## src/rtl/axi_wr_burst_pkg.sv

```systemverilog
// Shared AXI4 write-burst definitions: channel field widths, fixed encodings and FSM states.
// Imported by the burst engine and usable by any sibling block on the same bus.
package axi_wr_burst_pkg;

    localparam int AXI_SIZE_W  = 3;
    localparam int AXI_BURST_W = 2;

    localparam logic [AXI_BURST_W-1:0] AXI_BURST_INCR    = 2'b01;
    localparam logic [1:0]             AXI_RESP_OKAY     = 2'b00;
    localparam logic [3:0]             AXI_CACHE_DEFAULT = 4'b0011;

    typedef enum logic [1:0] {
        ST_IDLE,
        ST_ADDR,
        ST_DATA,
        ST_RESP
    } state_e;

    // AxSIZE encoding for a bus that is 'bytes' wide.
    function automatic logic [AXI_SIZE_W-1:0] axiSize(input int bytes);
        return AXI_SIZE_W'($clog2(bytes));
    endfunction

endpackage

```

## src/rtl/axi_wr_burst.sv

```systemverilog
// AXI4 write-burst engine: one INCR burst per accepted run.
// Write data is streamed straight from the FIFO read port onto the W channel.
module axi_wr_burst
    import axi_wr_burst_pkg::*;
#(
    parameter int ADDR_W    = 32,
    parameter int DATA_W    = 32,
    parameter int AXI_ID_W  = 1,
    parameter int AXI_LEN_W = 8
) (
    input  logic                   clk,
    input  logic                   rst,

    input  logic                   run,
    input  logic [ADDR_W-1:0]      addr,
    input  logic [AXI_LEN_W-1:0]   length,
    output logic                   ready,
    output logic                   error,

    input  logic                   s_valid,
    input  logic [DATA_W-1:0]      s_wdata,
    input  logic [DATA_W/8-1:0]    s_wstrb,
    output logic                   s_ready,

    output logic [AXI_ID_W-1:0]    m_axi_awid,
    output logic [ADDR_W-1:0]      m_axi_awaddr,
    output logic [AXI_LEN_W-1:0]   m_axi_awlen,
    output logic [AXI_SIZE_W-1:0]  m_axi_awsize,
    output logic [AXI_BURST_W-1:0] m_axi_awburst,
    output logic                   m_axi_awlock,
    output logic [3:0]             m_axi_awcache,
    output logic [2:0]             m_axi_awprot,
    output logic [3:0]             m_axi_awqos,
    output logic                   m_axi_awvalid,
    input  logic                   m_axi_awready,

    output logic [DATA_W-1:0]      m_axi_wdata,
    output logic [DATA_W/8-1:0]    m_axi_wstrb,
    output logic                   m_axi_wlast,
    output logic                   m_axi_wvalid,
    input  logic                   m_axi_wready,

    input  logic [AXI_ID_W-1:0]    m_axi_bid,
    input  logic [1:0]             m_axi_bresp,
    input  logic                   m_axi_bvalid,
    output logic                   m_axi_bready
);

    localparam int BYTES = DATA_W / 8;

    state_e                 state_q, state_d;
    logic [ADDR_W-1:0]      addr_q, addr_d;
    logic [AXI_LEN_W-1:0]   len_q, len_d;
    logic [AXI_LEN_W-1:0]   cnt_q, cnt_d;
    logic                   error_q, error_d;
    logic                   beatLast;
    logic                   unused_bid;

    always_ff @(posedge clk or negedge rst) begin
        if (!rst) begin
            state_q <= ST_IDLE;
            addr_q  <= '0;
            len_q   <= '0;
            cnt_q   <= '0;
            error_q <= 1'b0;
        end else begin
            state_q <= state_d;
            addr_q  <= addr_d;
            len_q   <= len_d;
            cnt_q   <= cnt_d;
            error_q <= error_d;
        end
    end

    // The counter only ever reaches len_q before returning to 0, so a full-width length cannot wrap early.
    always_comb begin
        state_d       = state_q;
        addr_d        = addr_q;
        len_d         = len_q;
        cnt_d         = cnt_q;
        error_d       = error_q;
        beatLast      = 1'b0;
        m_axi_awvalid = 1'b0;
        m_axi_wvalid  = 1'b0;
        m_axi_wlast   = 1'b0;
        m_axi_bready  = 1'b0;
        s_ready       = 1'b0;
        case (state_q)
            ST_IDLE: begin
                if (run) begin
                    addr_d  = addr;
                    len_d   = length;
                    error_d = 1'b0;
                    state_d = ST_ADDR;
                end
            end
            ST_ADDR: begin
                m_axi_awvalid = 1'b1;
                if (m_axi_awready) begin
                    state_d = ST_DATA;
                end
            end
            ST_DATA: begin
                beatLast     = (cnt_q == len_q);
                m_axi_wvalid = s_valid;
                m_axi_wlast  = beatLast;
                s_ready      = m_axi_wready;
                if (s_valid && m_axi_wready) begin
                    if (beatLast) begin
                        cnt_d   = '0;
                        state_d = ST_RESP;
                    end else begin
                        cnt_d = cnt_q + AXI_LEN_W'(1);
                    end
                end
            end
            ST_RESP: begin
                m_axi_bready = 1'b1;
                if (m_axi_bvalid) begin
                    error_d = (m_axi_bresp != AXI_RESP_OKAY);
                    state_d = ST_IDLE;
                end
            end
            default: state_d = ST_IDLE;
        endcase
    end

    assign ready         = (state_q == ST_IDLE);
    assign error         = error_q;

    assign m_axi_awid    = '0;
    assign m_axi_awaddr  = addr_q;
    assign m_axi_awlen   = len_q;
    assign m_axi_awsize  = axiSize(BYTES);
    assign m_axi_awburst = AXI_BURST_INCR;
    assign m_axi_awlock  = 1'b0;
    assign m_axi_awcache = AXI_CACHE_DEFAULT;
    assign m_axi_awprot  = '0;
    assign m_axi_awqos   = '0;

    assign m_axi_wdata   = s_wdata;
    assign m_axi_wstrb   = s_wstrb;

    assign unused_bid    = ^m_axi_bid;

    // Bursts are issued as given; the caller is expected to keep them inside one 4 KB page.
    assert property (@(posedge clk) disable iff (!rst)
        (ready && run) |-> (int'(addr[11:0]) + (int'(length) + 1) * BYTES <= 4096));

endmodule

```

## config.mk

```make
export PLATFORM = ihp-sg13g2
export DESIGN_NAME = axi_wr_burst
export DESIGN_NICKNAME = d
export VERILOG_FILES = /design/src/rtl/axi_wr_burst_pkg.sv /design/src/rtl/axi_wr_burst.sv
export SDC_FILE = /design/constraint.sdc
export NUM_CORES = 1
export LEC_CHECK = 0
export BUFFER_PORTS_ARGS = -buffer_cell sg13g2_buf_4
export CAP_MARGIN = 20
export CORE_MARGIN = 20
export CORE_UTILIZATION = 47
export CTS_BUF_LIST = sg13g2_buf_4 sg13g2_buf_8 sg13g2_buf_16
export DETAILED_ROUTE_END_ITERATION = 7
export GPL_ROUTABILITY_DRIVEN = 0
export GPL_TIMING_DRIVEN = 0
export PLACE_DENSITY = 0.9
export SLEW_MARGIN = 10
export SYNTH_ARGS = -nofsm -noshare
export SYNTH_HDL_FRONTEND = slang
export SYNTH_SLANG_ARGS = --single-unit
```

## constraint.sdc

```tcl
create_clock -name clk -period 2.7 [get_ports clk]
set_input_delay 0.135 -clock clk [delete_from_list [all_inputs] [get_ports clk]]
set_output_delay 0.135 -clock clk [all_outputs]
set_load 0.01 [all_outputs]
```

# --- Word level (Yosys, flattened, before mapping) ---
# Index checks and enable logic that the tools add are counted.
classes:
  n_addsub: 1
  multipliers: 0
  div: 0
  magnitude_cmp: 0
  n_eq_ne: 9
  n_shift: 0
  muxes: 15
  bitwise: 0
  reduce_logical: 8
op_table:
  columns: ["cell", "count"]
  rows:
  - ["$mux 2", 5]
  - ["$ne 2x2->1 const B", 5]
  - ["$add 8x1->8 const B", 1]
  - ["$eq 8x8->1", 1]
  - ["$mux 8", 1]
  - ["$pmux 2 s4", 1]
  - ["$mux 1", 7]
  - ["$reduce_and 5->1", 1]
  - ["$eq 2x2->1 const B", 2]
  - ["$reduce_and 2->1", 2]
  - ["$reduce_bool 2->1", 2]
  - ["$reduce_and 3->1", 1]
  - ["$eq 2x1->1 const B", 1]
  - ["$logic_not 2->1", 1]
  - ["$pmux 1 s2", 1]
  - ["$logic_and 1x1->1", 1]
word_totals:
  register_bits: 51
  latch_bits: 0
  ram_bits: 0
  rom_bits: 0
  inputBits: 86
  output_inout_bits: 101
  elab_cells: 38
  mem_count: 0

# --- Depth between registers and ports, before layout ---
# Gate-level depths: netlist (run 1).
logic_depth:
  ltp_word: 4
  mapped_depth: 5
  depth_no_buf: 4

# --- Least setup slack after synthesis (run 1) ---
# Ideal clock, no wire load.
synth_timing:
  path_kind: "reg2reg"
  from: "register cnt_q[1]"
  to: "register state_q[0]"
  t_arrival_ns: 0.837
  required_time_ns: 2.583
  setup_slack_ns: 1.747
  stages_incl_launch_ff: 5
  n_path_buf: 0
  synth_period_minus_slack_ns: 0.953
  cell_sequence: "dfrbpq_1 xnor2_1 nand4_1 nor3_2 or2_1"
synth_via:
  elab_chain_cells: 3
synth_rtl:
  columns: ["item", "line", "text"]
  rows:
  - ["from (decl)", "axi_wr_burst.sv:54", "logic [AXI_LEN_W-1:0] cnt_q, cnt_d;"]
  - ["from (signal assigned)", "axi_wr_burst.sv:70", "cnt_q <= cnt_d;"]
  - ["$eq 8x8->1", "axi_wr_burst.sv:104", "beatLast = (cnt_q == len_q);"]
  - ["$ne 2x2->1 (no source line)", null, null]
  - ["$reduce_and 5->1 (no source line)", null, null]
  - ["to (signal assigned)", "axi_wr_burst.sv:67", "state_q <= state_d;"]
  - ["to (decl)", "axi_wr_burst.sv:51", "state_e state_q, state_d;"]
# No other way between the ends.
# A chain may end at the register's enable or synchronous reset.

# --- Final worst setup path (run 1) ---
layout_timing:
  from: "register cnt_q[1]"
  to: "output port m_axi_wlast"
layout_via:
  elab_chain_cells: 2
layout_rtl:
  columns: ["item", "line", "text"]
  rows:
  - ["$eq 8x8->1", "axi_wr_burst.sv:104", null]
  - ["$mux 1", null, null]
  - ["to (decl)", "axi_wr_burst.sv:39", "output logic m_axi_wlast,"]
# No other way between the ends.

==> flow_metrics.tcl, run 1 <==
set metrics [dict create \
    clkSlewWorstSetupHoldPaths_ns 0.05 \
    grt_usage 0.0832 \
    grt_pass1_wl_um 16800 \
    wl_metal2_um 6650 \
    wire_per_inst_um 28.2 \
    layout-drive-gt1-share 0.368 \
    grt_max_degree 9 \
    ys_ff_latch 51 \
    io_buffer_count 131 \
    post-route-period-util 0.491 \
    drt_first_iter_violations 72 \
    setup_viol 0 \
    r2r_cells 7 \
    antenna-diode-count 0 \
    tap_cells 0 \
    postCtsSetupRepairBufs 0 \
    ys_seq_area_frac 0.562 \
    drcViolationCount 0 \
    fp.dieW_um 137 \
    vias 1944 \
    wirelength_um 11400 \
    io_pins 187 \
    hpwl_um 10100 \
    fin_setup_tns_ns 0 \
    grt_overflow 0 \
    p_leak_nw 212 \
    syn_area_um2 4440 \
    outcome "complete, no violations" \
    syn_inst 228 \
    hold_viol_final 0 \
    routed-wl-metal3_um 4740 \
    first_pass_iters 4 \
    cp-startpoint "cnt_q[1]" \
    core_area_um2 9160 \
    cts_buffer_depth 2 \
    ctsHtreeMaxLevel 3 \
    dieArea_um2 18800 \
    rsz0062_at_grt "false" \
    place_ws_ns 1.41 \
    yosys_warnings 1 \
    r2r_start "state_q[1]" \
    via_per_inst 4.80 \
    r2r_end "m_axi_awlen[7]" \
    fin_hold_ws_ns 0.0920 \
    setup_slack_ns 1.37 \
    syn2layout_area_growth_pct 51.6 \
    relSlewSlack 0.880 \
    multi_input_area_um2 1430 \
    worstSetupEndpointType "output pin" \
    critPathLaunchType "register" \
    ctsResizeCount 0 \
    fin_util 0.735 \
    rows 25 \
    maxCapViolations 0 \
    min_period_ns 1.33 \
    cts_hold_buf 0 \
    tightest_slew_ns 0.302 \
    final-seq-area_um2 2500 \
    power.density_nw_per_um2 439 \
    rrSetupSlack_ns 1.41 \
    vdd_drop_max_v 0.00436 \
    final_common_cell "buf_4" \
    synth_area_leaders "dfrbpq_1, mux2_1, buf_1" \
    min_path_type "input port to register" \
    die_y_um 137 \
    grt_pass1_vias 2163 \
    antenna_found_initial 0 \
    total_power_mw 2.96 \
    metal4_length_um 34 \
    clock-root-buffer "buf_4" \
    crit_fanout 6 \
    postRouteAntennaNets 0 \
    mostFrequentLayoutCells "buf_4, buf_1, dfrbpq_1, mux2_1, tielo" \
    crit_type "register to output pin" \
    syn_avg_cell_area_um2 19.5 \
    cts_tree "built" \
    cp-endpoint "m_axi_wlast" \
    crit_arrival_ns 1.19 \
    netlist.area_leader.share 0.562 \
    clock_skew_ns 0.00305 \
    n_fill_cell 408 \
    worstPathRequired_ns 2.57 \
    start_util 0.485 \
    clkSinkCount 51 \
    clkLatencyLatePin_ns 0.23 \
    numCtsBuffers 9 \
    synth.distinct_cells 27 \
    max_freq_mhz 754 \
    fin_nets 488 \
    drv_fanout 0 \
    synth_top_cell_by_area "dfrbpq_1" \
    slew_viol_final 0 \
]
metrics by stage:
step,std cells,area [µm²]
3_3_place_gp,375,6460
5_1_grt,405,6740
6_report,405,6740
3_5_place_dp,391,6580
4_1_cts,405,6740
2_1_floorplan,244,4560
kinds of logic after synthesis:
kind of cell,count (synthesis),synth area share
buffers and inverters,64,0.113
muxes,40,0.163
and+or+nand+nor,50,0.104
AOI/OAI and AO/OA,13,0.0286
DFF,51,0.562
other,2,0.00327
xor gates and xnor gates,8,0.0261
routing by layer:
metal	vias up	part of all wire	GRT usage
Metal1	1084	-	-
Metal2	850	0.58	0.217
Metal3	10	0.42	0.127
Metal4	0	0.0030	0
Metal5	-	0	0
area by class of cell:
cell class,count,share of cell area
sequential,51,0.371
inverter,5,0.00404
clock buffer,9,0.0194
tie,18,0.0194
buffer,59,0.0703
clock inverter,5,0.00404
timing repair buffer,147,0.300
multi-input combinational,111,0.212
critical path, cell delays in order, from the launching register on:
cell and delay (ns):
dfrbpq_1 0.26, xnor2_1 0.12, nand4_1 0.26, nor3_1 0.18
buf_4 0.15
where the power goes:
group          internal (mW)  total (mW)  switching (mW)
Combinational          0.667        1.05           0.379
Clock                  0.128       0.291           0.163
Sequential              1.48        1.62           0.143
Total                   2.27        2.96           0.684
state kept, by name (all words and copies together), names as in the netlist:
signal        count
cnt_q             8
error             1
m_axi_awaddr     32
m_axi_awlen       8
state_q           2
synthesized netlist by cell type:
library cell,instances
buf_1,54
dfrbpq_1,51
mux2_1,40
a21oi_1,8
nor3_1,8
xnor2_1,8
and2_1,7
nand2_1,7
nor2_1,7
inv_1,5
buf_4,4
nand2b_1,3
nand3_1,3
nand4_1,3
nor2b_1,3
nor4_1,3
o21ai_1,3
nor3_2,2
a21o_1,1
a221oi_1,1
and3_1,1
buf_8,1
nand2_2,1
nor2_2,1
or2_1,1
tiehi,1
tielo,1
worst min path at each step:
stage,start,to,slack [ns],depth (start not counted)
floorplan,rst,cnt_q[0],0.23,0
global placement,cnt_q[6],cnt_q[6],0.30,2
detailed placement,cnt_q[7],cnt_q[7],0.30,2
CTS,addr[5],m_axi_awaddr[5],0.08,2
global route,addr[4],m_axi_awaddr[4],0.06,2
finish,addr[24],m_axi_awaddr[24],0.09,2
No activity file was read; power rests on OpenSTA's default activity.
==> run 2, diff against run 1 <==
--- a/config.mk
+++ b/config.mk
@@ -5,15 +5,16 @@
 export SDC_FILE = /design/constraint.sdc
 export NUM_CORES = 1
 export LEC_CHECK = 0
+export ABC_AREA = 1
 export BUFFER_PORTS_ARGS = -buffer_cell sg13g2_buf_4
 export CAP_MARGIN = 20
 export CORE_MARGIN = 20
-export CORE_UTILIZATION = 47
+export CORE_UTILIZATION = 39
 export CTS_BUF_LIST = sg13g2_buf_4 sg13g2_buf_8 sg13g2_buf_16
 export DETAILED_ROUTE_END_ITERATION = 7
 export GPL_ROUTABILITY_DRIVEN = 0
 export GPL_TIMING_DRIVEN = 0
-export PLACE_DENSITY = 0.9
+export PLACE_DENSITY = 0.8
 export SLEW_MARGIN = 10
 export SYNTH_ARGS = -nofsm -noshare
 export SYNTH_HDL_FRONTEND = slang
==> constraint.sdc (replaced) <==
create_clock -name clk -period 1.1 [get_ports clk]
set_input_delay 0.055 -clock clk [delete_from_list [all_inputs] [get_ports clk]]
set_output_delay 0.055 -clock clk [all_outputs]
set_load 0.01 [all_outputs]
==> flow_metrics.tcl, run 2 <==
set metrics [dict create \
    metal4_length_um 96 \
    max_stage_delay_ns 0.24 \
    power.density_nw_per_um2 1060 \
    synth_xor_xnor_area_share 0.0263 \
    p_leak_nw 292 \
    clkSlewWorstSetupHoldPaths_ns 0.05 \
    mostFrequentLayoutCells "buf_4, buf_1, dfrbpq_1, mux2_1, dlygate4sd3_1" \
    crit_arrival_ns 1.12 \
    r2r_start "state_q[0]" \
    maxCapViolations 0 \
    worstSetupEndpointType "register" \
    seqPwrFrac 0.546 \
    r2r_cells 6 \
    critPathLaunchType "register" \
    final_common_cell "buf_4" \
    clock_skew_ns 0.00361 \
    multi_input_area_um2 1360 \
    max_freq_mhz 974 \
    io_pins 187 \
    yosys.area_share.simple 0.0829 \
    rows 27 \
    grt_overflow 0 \
    antenna-diode-count 0 \
    ctsHtreeMaxLevel 3 \
    tap_cells 0 \
    synth_compound_area_frac 0.0324 \
    crit_fanout 6 \
    p_int_mw 5.80 \
    numCtsBuffers 9 \
    clockPowerShare 0.095 \
    ys_top_cells_by_count "buf_1, dfrbpq_1, mux2_1" \
    cts_buffer_depth 2 \
    wire_per_inst_um 28.6 \
    largest_reg_flops 32 \
    cp-startpoint "state_q[0]" \
    crit_type "register to register" \
    holdCritStartpoint "addr[12]" \
    clock-root-buffer "buf_4" \
    ys_seq_area_frac 0.565 \
    place_inst 394 \
    hold_depth 2 \
    total_power_mw 7.67 \
    first_pass_iters 4 \
    layout-drive-gt1-share 0.389 \
    via_per_inst 4.73 \
    worstPathRequired_ns 1.19 \
    n_fill_cell 520 \
    drcViolationCount 0 \
    min_period_ns 1.03 \
    syn_inst 234 \
    grt_pass1_wl_um 17600 \
    syn_area_um2 4420 \
    tightest_slew_ns 0.235 \
    synth_area_leaders "dfrbpq_1, mux2_1, buf_1" \
    grt_max_degree 9 \
    relSlewSlack 0.906 \
    grt_usage 0.0766 \
    drv_fanout 0 \
    vdd_drop_max_v 0.0117 \
    power_frac_comb 0.359 \
    io_buffer_count 131 \
    netlist.area_leader.share 0.565 \
    min_path_type "input port to register" \
    ys_ff_latch 51 \
    fin_hold_ws_ns 0.0146 \
    rrSetupSlack_ns 0.07 \
    cp_num_cells 6 \
    outcome "complete, no violations" \
    syn_avg_cell_area_um2 18.9 \
    core_area_um2 10800 \
    antenna_found_initial 0 \
    yosys_warnings 1 \
    crit_buf_inv 2 \
    hpwl_um 10400 \
    dieArea_um2 21500 \
    sw_frac_of_total 0.244 \
    routed-wl-metal3_um 5330 \
    slowest_stage "dfrbpq_1" \
    p_sw_mw 1.87 \
    synth_top_cell_by_area "dfrbpq_1" \
    die_y_um 146 \
    fp.dieW_um 146 \
    clkSinkCount 51 \
    post-route-period-util 0.933 \
    slew_viol_final 0 \
    synth_comb_area_leader "multiplexers" \
    ys.flop_type "dfrbpq_1" \
    syn2layout_area_growth_pct 63.9 \
    hold_viol_final 0 \
    path_cells "inv_4 -> nand2_2 -> nor2_2 -> buf_1 -> nand2_1 -> a221oi_1" \
    synth.most_common_cell "buf_1" \
    synth.distinct_cells 22 \
    drt_first_iter_violations 80 \
    fin_nets 525 \
    setup_viol 0 \
    muxShareOfSynthArea 0.164 \
    hold_end "m_axi_awaddr[12]" \
    wl_metal2_um 7200 \
    start_util 0.408 \
    wirelength_um 12600 \
    postRouteAntennaNets 0 \
    critical-path-top-delay-family "simple AND/OR/NAND/NOR gates" \
    clkLatencyLatePin_ns 0.23 \
    vias 2090 \
    final-instance-count-excl-fill 442 \
    final-seq-area_um2 2510 \
    r2r_end "cnt_q[1]" \
    cts_tree "built" \
    grt_pass1_vias 2298 \
    fin_util 0.670 \
]
run 2: changes by cell type after synthesis, moves of 2 or more:
cell / delta
inv_2: +2
nor3_2: -2
nor2_1: -2
nor4_1: -3
nand2_1: +7
and2_1: -6
inv_1: +10
o21ai_1: +3
nor2_2: +6
nand4_1: -3
nand2_2: +3
nor3_1: -4
nand2b_1: -3
run 2: worst max path at each step:
stage	end	slack, ns
5_1_grt	cnt_q[5]	-0.003
6_report	cnt_q[1]	0.07
3_3_place_gp	cnt_q[5]	0.10
3_5_place_dp	m_axi_awaddr[17]	-0.05
4_1_cts	m_axi_wlast	0.03
2_1_floorplan	cnt_q[5]	0.23
run 2: layer usage:
| metal | GRT usage | share of wire | up-vias |
|---|---|---|---|
| Metal1 | - | - | 1142 |
| Metal2 | 0.196 | 0.57 | 925 |
| Metal3 | 0.120 | 0.42 | 23 |
| Metal4 | 0 | 0.0076 | 0 |
| Metal5 | 0 | 0 | - |
run 2: layout make-up:
type	count	share of cell area
Clock buffer	9	0.0180
Inverter	18	0.0148
Timing Repair Buffer	178	0.349
Multi-Input combinational cell	105	0.187
Buffer	58	0.0621
Sequential cell	51	0.346
Clock inverter	5	0.00375
Tie cell	18	0.0180
run 2: power groups by stage:
stage | clock [mW] | sequential, mW | combinational [mW]
3_3_place_gp | 0 | 4.18 | 2.60
4_1_cts | 0.742 | 4.17 | 2.72
5_1_grt | 0.802 | 4.29 | 2.98
2_1_floorplan | 0 | 4.23 | 1.14
3_5_place_dp | 0 | 4.19 | 2.70
6_report | 0.725 | 4.19 | 2.75
run 2: cells by family after synthesis:
group	Yosys count
compound gates	15
flops	51
mux	40
simple gates	42
xor+xnor	8
buf+inv	76
other cells	2
run 2: timing repair:
action,CTS,global route
setup buffers,1,2
gates resized for setup,5,9
setup endpoints to repair,33,6
hold endpoints to repair,6,25
hold buffers,6,25
pin swaps,1,2
run 2: stage by stage:
step / setup TNS [ns] / setup WS, ns / area (µm²)
after floorplan: 0 / 0.231 / 4540
after global placement: 0 / 0.103 / 6440
after detailed placement: -0.802 / -0.0485 / 6530
after CTS: 0 / 0.0306 / 6810
after global routing: -0.00617 / -0.00333 / 7250
final: 0 / 0.0736 / 7250
==> run 3, diff against run 2 <==
--- a/config.mk
+++ b/config.mk
@@ -7,13 +7,11 @@
 export LEC_CHECK = 0
 export ABC_AREA = 1
 export BUFFER_PORTS_ARGS = -buffer_cell sg13g2_buf_4
-export CAP_MARGIN = 20
 export CORE_MARGIN = 20
 export CORE_UTILIZATION = 39
 export CTS_BUF_LIST = sg13g2_buf_4 sg13g2_buf_8 sg13g2_buf_16
 export DETAILED_ROUTE_END_ITERATION = 7
 export GPL_ROUTABILITY_DRIVEN = 0
-export GPL_TIMING_DRIVEN = 0
 export PLACE_DENSITY = 0.8
 export SLEW_MARGIN = 10
 export SYNTH_ARGS = -nofsm -noshare
==> flow_metrics.tcl, run 3 (synthesis gave the netlist of run 2 again) <==
set metrics [dict create \
    crit_fanout 8 \
    metal4_length_um 223 \
    hpwl_um 7880 \
    dieArea_um2 21500 \
    io_pins 187 \
    rows 27 \
    io_buffer_count 95 \
    fin_hold_ws_ns 0.0196 \
    cts_tree "built" \
    start_util 0.408 \
    multi_input_area_um2 1360 \
    setup_viol 0 \
    first_pass_iters 4 \
    fin_util 0.592 \
    largest_reg_flops 32 \
    min_period_ns 1.01 \
    grt_max_degree 9 \
    worstSetupEndpointType "register" \
    fin_nets 441 \
    maxCapViolations 0 \
    n_fill_cell 558 \
    post-route-period-util 0.922 \
    hold_viol_final 0 \
    slew_viol_final 0 \
    grt_pass1_wl_um 14400 \
    tightest_slew_ns 0.224 \
    routed-wl-metal3_um 3650 \
    numCtsBuffers 9 \
    clkSlewWorstSetupHoldPaths_ns 0.05 \
    final_common_cell "buf_4" \
    die_y_um 146 \
    outcome "complete, no violations" \
    clkSinkCount 51 \
    clock-root-buffer "buf_4" \
    postRouteAntennaNets 0 \
    power.density_nw_per_um2 1180 \
    layout-drive-gt1-share 0.372 \
    antenna_found_initial 0 \
    final-seq-area_um2 2510 \
    antenna-diode-count 0 \
    grt_pass1_vias 1971 \
    grt_overflow 0 \
    wire_per_inst_um 27.8 \
    syn2layout_area_growth_pct 44.9 \
    wl_metal2_um 6060 \
    via_per_inst 5.13 \
    drt_first_iter_violations 94 \
    crit_type "register to register" \
    worstPathRequired_ns 1.21 \
    critPathLaunchType "register" \
    min_path_type "input port to register" \
    tap_cells 0 \
    relSlewSlack 0.911 \
    grt_usage 0.0621 \
    highest_layer "Metal4" \
    clkLatencyLatePin_ns 0.23 \
    crit_arrival_ns 1.12 \
    ctsHtreeMaxLevel 3 \
    p_leak_nw 334 \
    drv_fanout 0 \
    drcViolationCount 0 \
    max_freq_mhz 986 \
    vdd_drop_max_v 0.0105 \
    clock_skew_ns 0.00593 \
    mostFrequentLayoutCells "buf_4, dfrbpq_1, mux2_1, dlygate4sd3_1, inv_1" \
    fp.dieW_um 146 \
    wirelength_um 9940 \
    vias 1836 \
    core_area_um2 10800 \
    cts_buffer_depth 2 \
    total_power_mw 7.55 \
]
-- run 3: cell count changes in the layout (fill, tap and decap cells not counted), sizes merged --
cell,delta
dlygate4sd3,+6
buf,-90
-- run 3: layout make-up --
type / instances / share of cell area
Clock buffer: 9 / 0.0204
Clock inverter: 5 / 0.00425
Inverter: 18 / 0.0167
Multi-Input combinational cell: 105 / 0.211
Sequential cell: 51 / 0.392
Tie cell: 18 / 0.0204
Timing Repair Buffer: 152 / 0.335
-- run 3: final timing paths --
kind / startpoint / endpoint / slack [ns] / cells past startpoint
max in group asynchronous: rst / m_axi_awaddr[28] / 0.78 / 2
max: state_q[1] / cnt_q[5] / 0.09 / 7
min in group asynchronous: rst / cnt_q[1] / 0.19 / 2
min reg2reg: error / error / 0.31 / 2
min: addr[23] / m_axi_awaddr[23] / 0.02 / 2
max reg2reg: state_q[1] / cnt_q[5] / 0.09 / 7
-- run 3: per-layer routing --
metal / vias up / global-route usage
Metal1: 973 / -
Metal2: 806 / 0.173
Metal3: 57 / 0.0844
Metal4: 0 / 0.00280
Metal5: - / 0
-- run 3: power by group --
group / switching, mW / internal [mW]
Combinational: 1.00 / 1.64
Clock: 0.409 / 0.315
Sequential: 0.411 / 3.77
Total: 1.83 / 5.72
-- run 3: what timing repair did --
action / in CTS / in global routing
resized for setup: 0 / 11
endpoints found under the hold margin: 21 / 16
hold buffers: 21 / 16
endpoints found under the setup margin: 1 / 14
setup buffers: 1 / 2
pin swaps: 1 / 2
-- run 3: per-stage QoR --
step | setup TNS, ns | instances | worst slack, ns | instance area [µm²]
floorplan | 0 | 250 | 0.231 | 4540
global placement | 0 | 304 | 0.0944 | 5600
detailed placement | 0 | 304 | 0.0725 | 5600
CTS | 0 | 340 | 0.0358 | 6110
global route | -0.000721 | 358 | -0.000721 | 6410
finish | 0 | 358 | 0.0859 | 6410
-- run 3: critical path: stages (launching register included) --
cell and delay [ns]:
dfrbpq_1 0.25, nand2_2 0.09, nor2_2 0.16, nand2_2 0.10, nor2_2 0.10, nand2_2 0.07, o21ai_1 0.06, a21oi_1 0.06
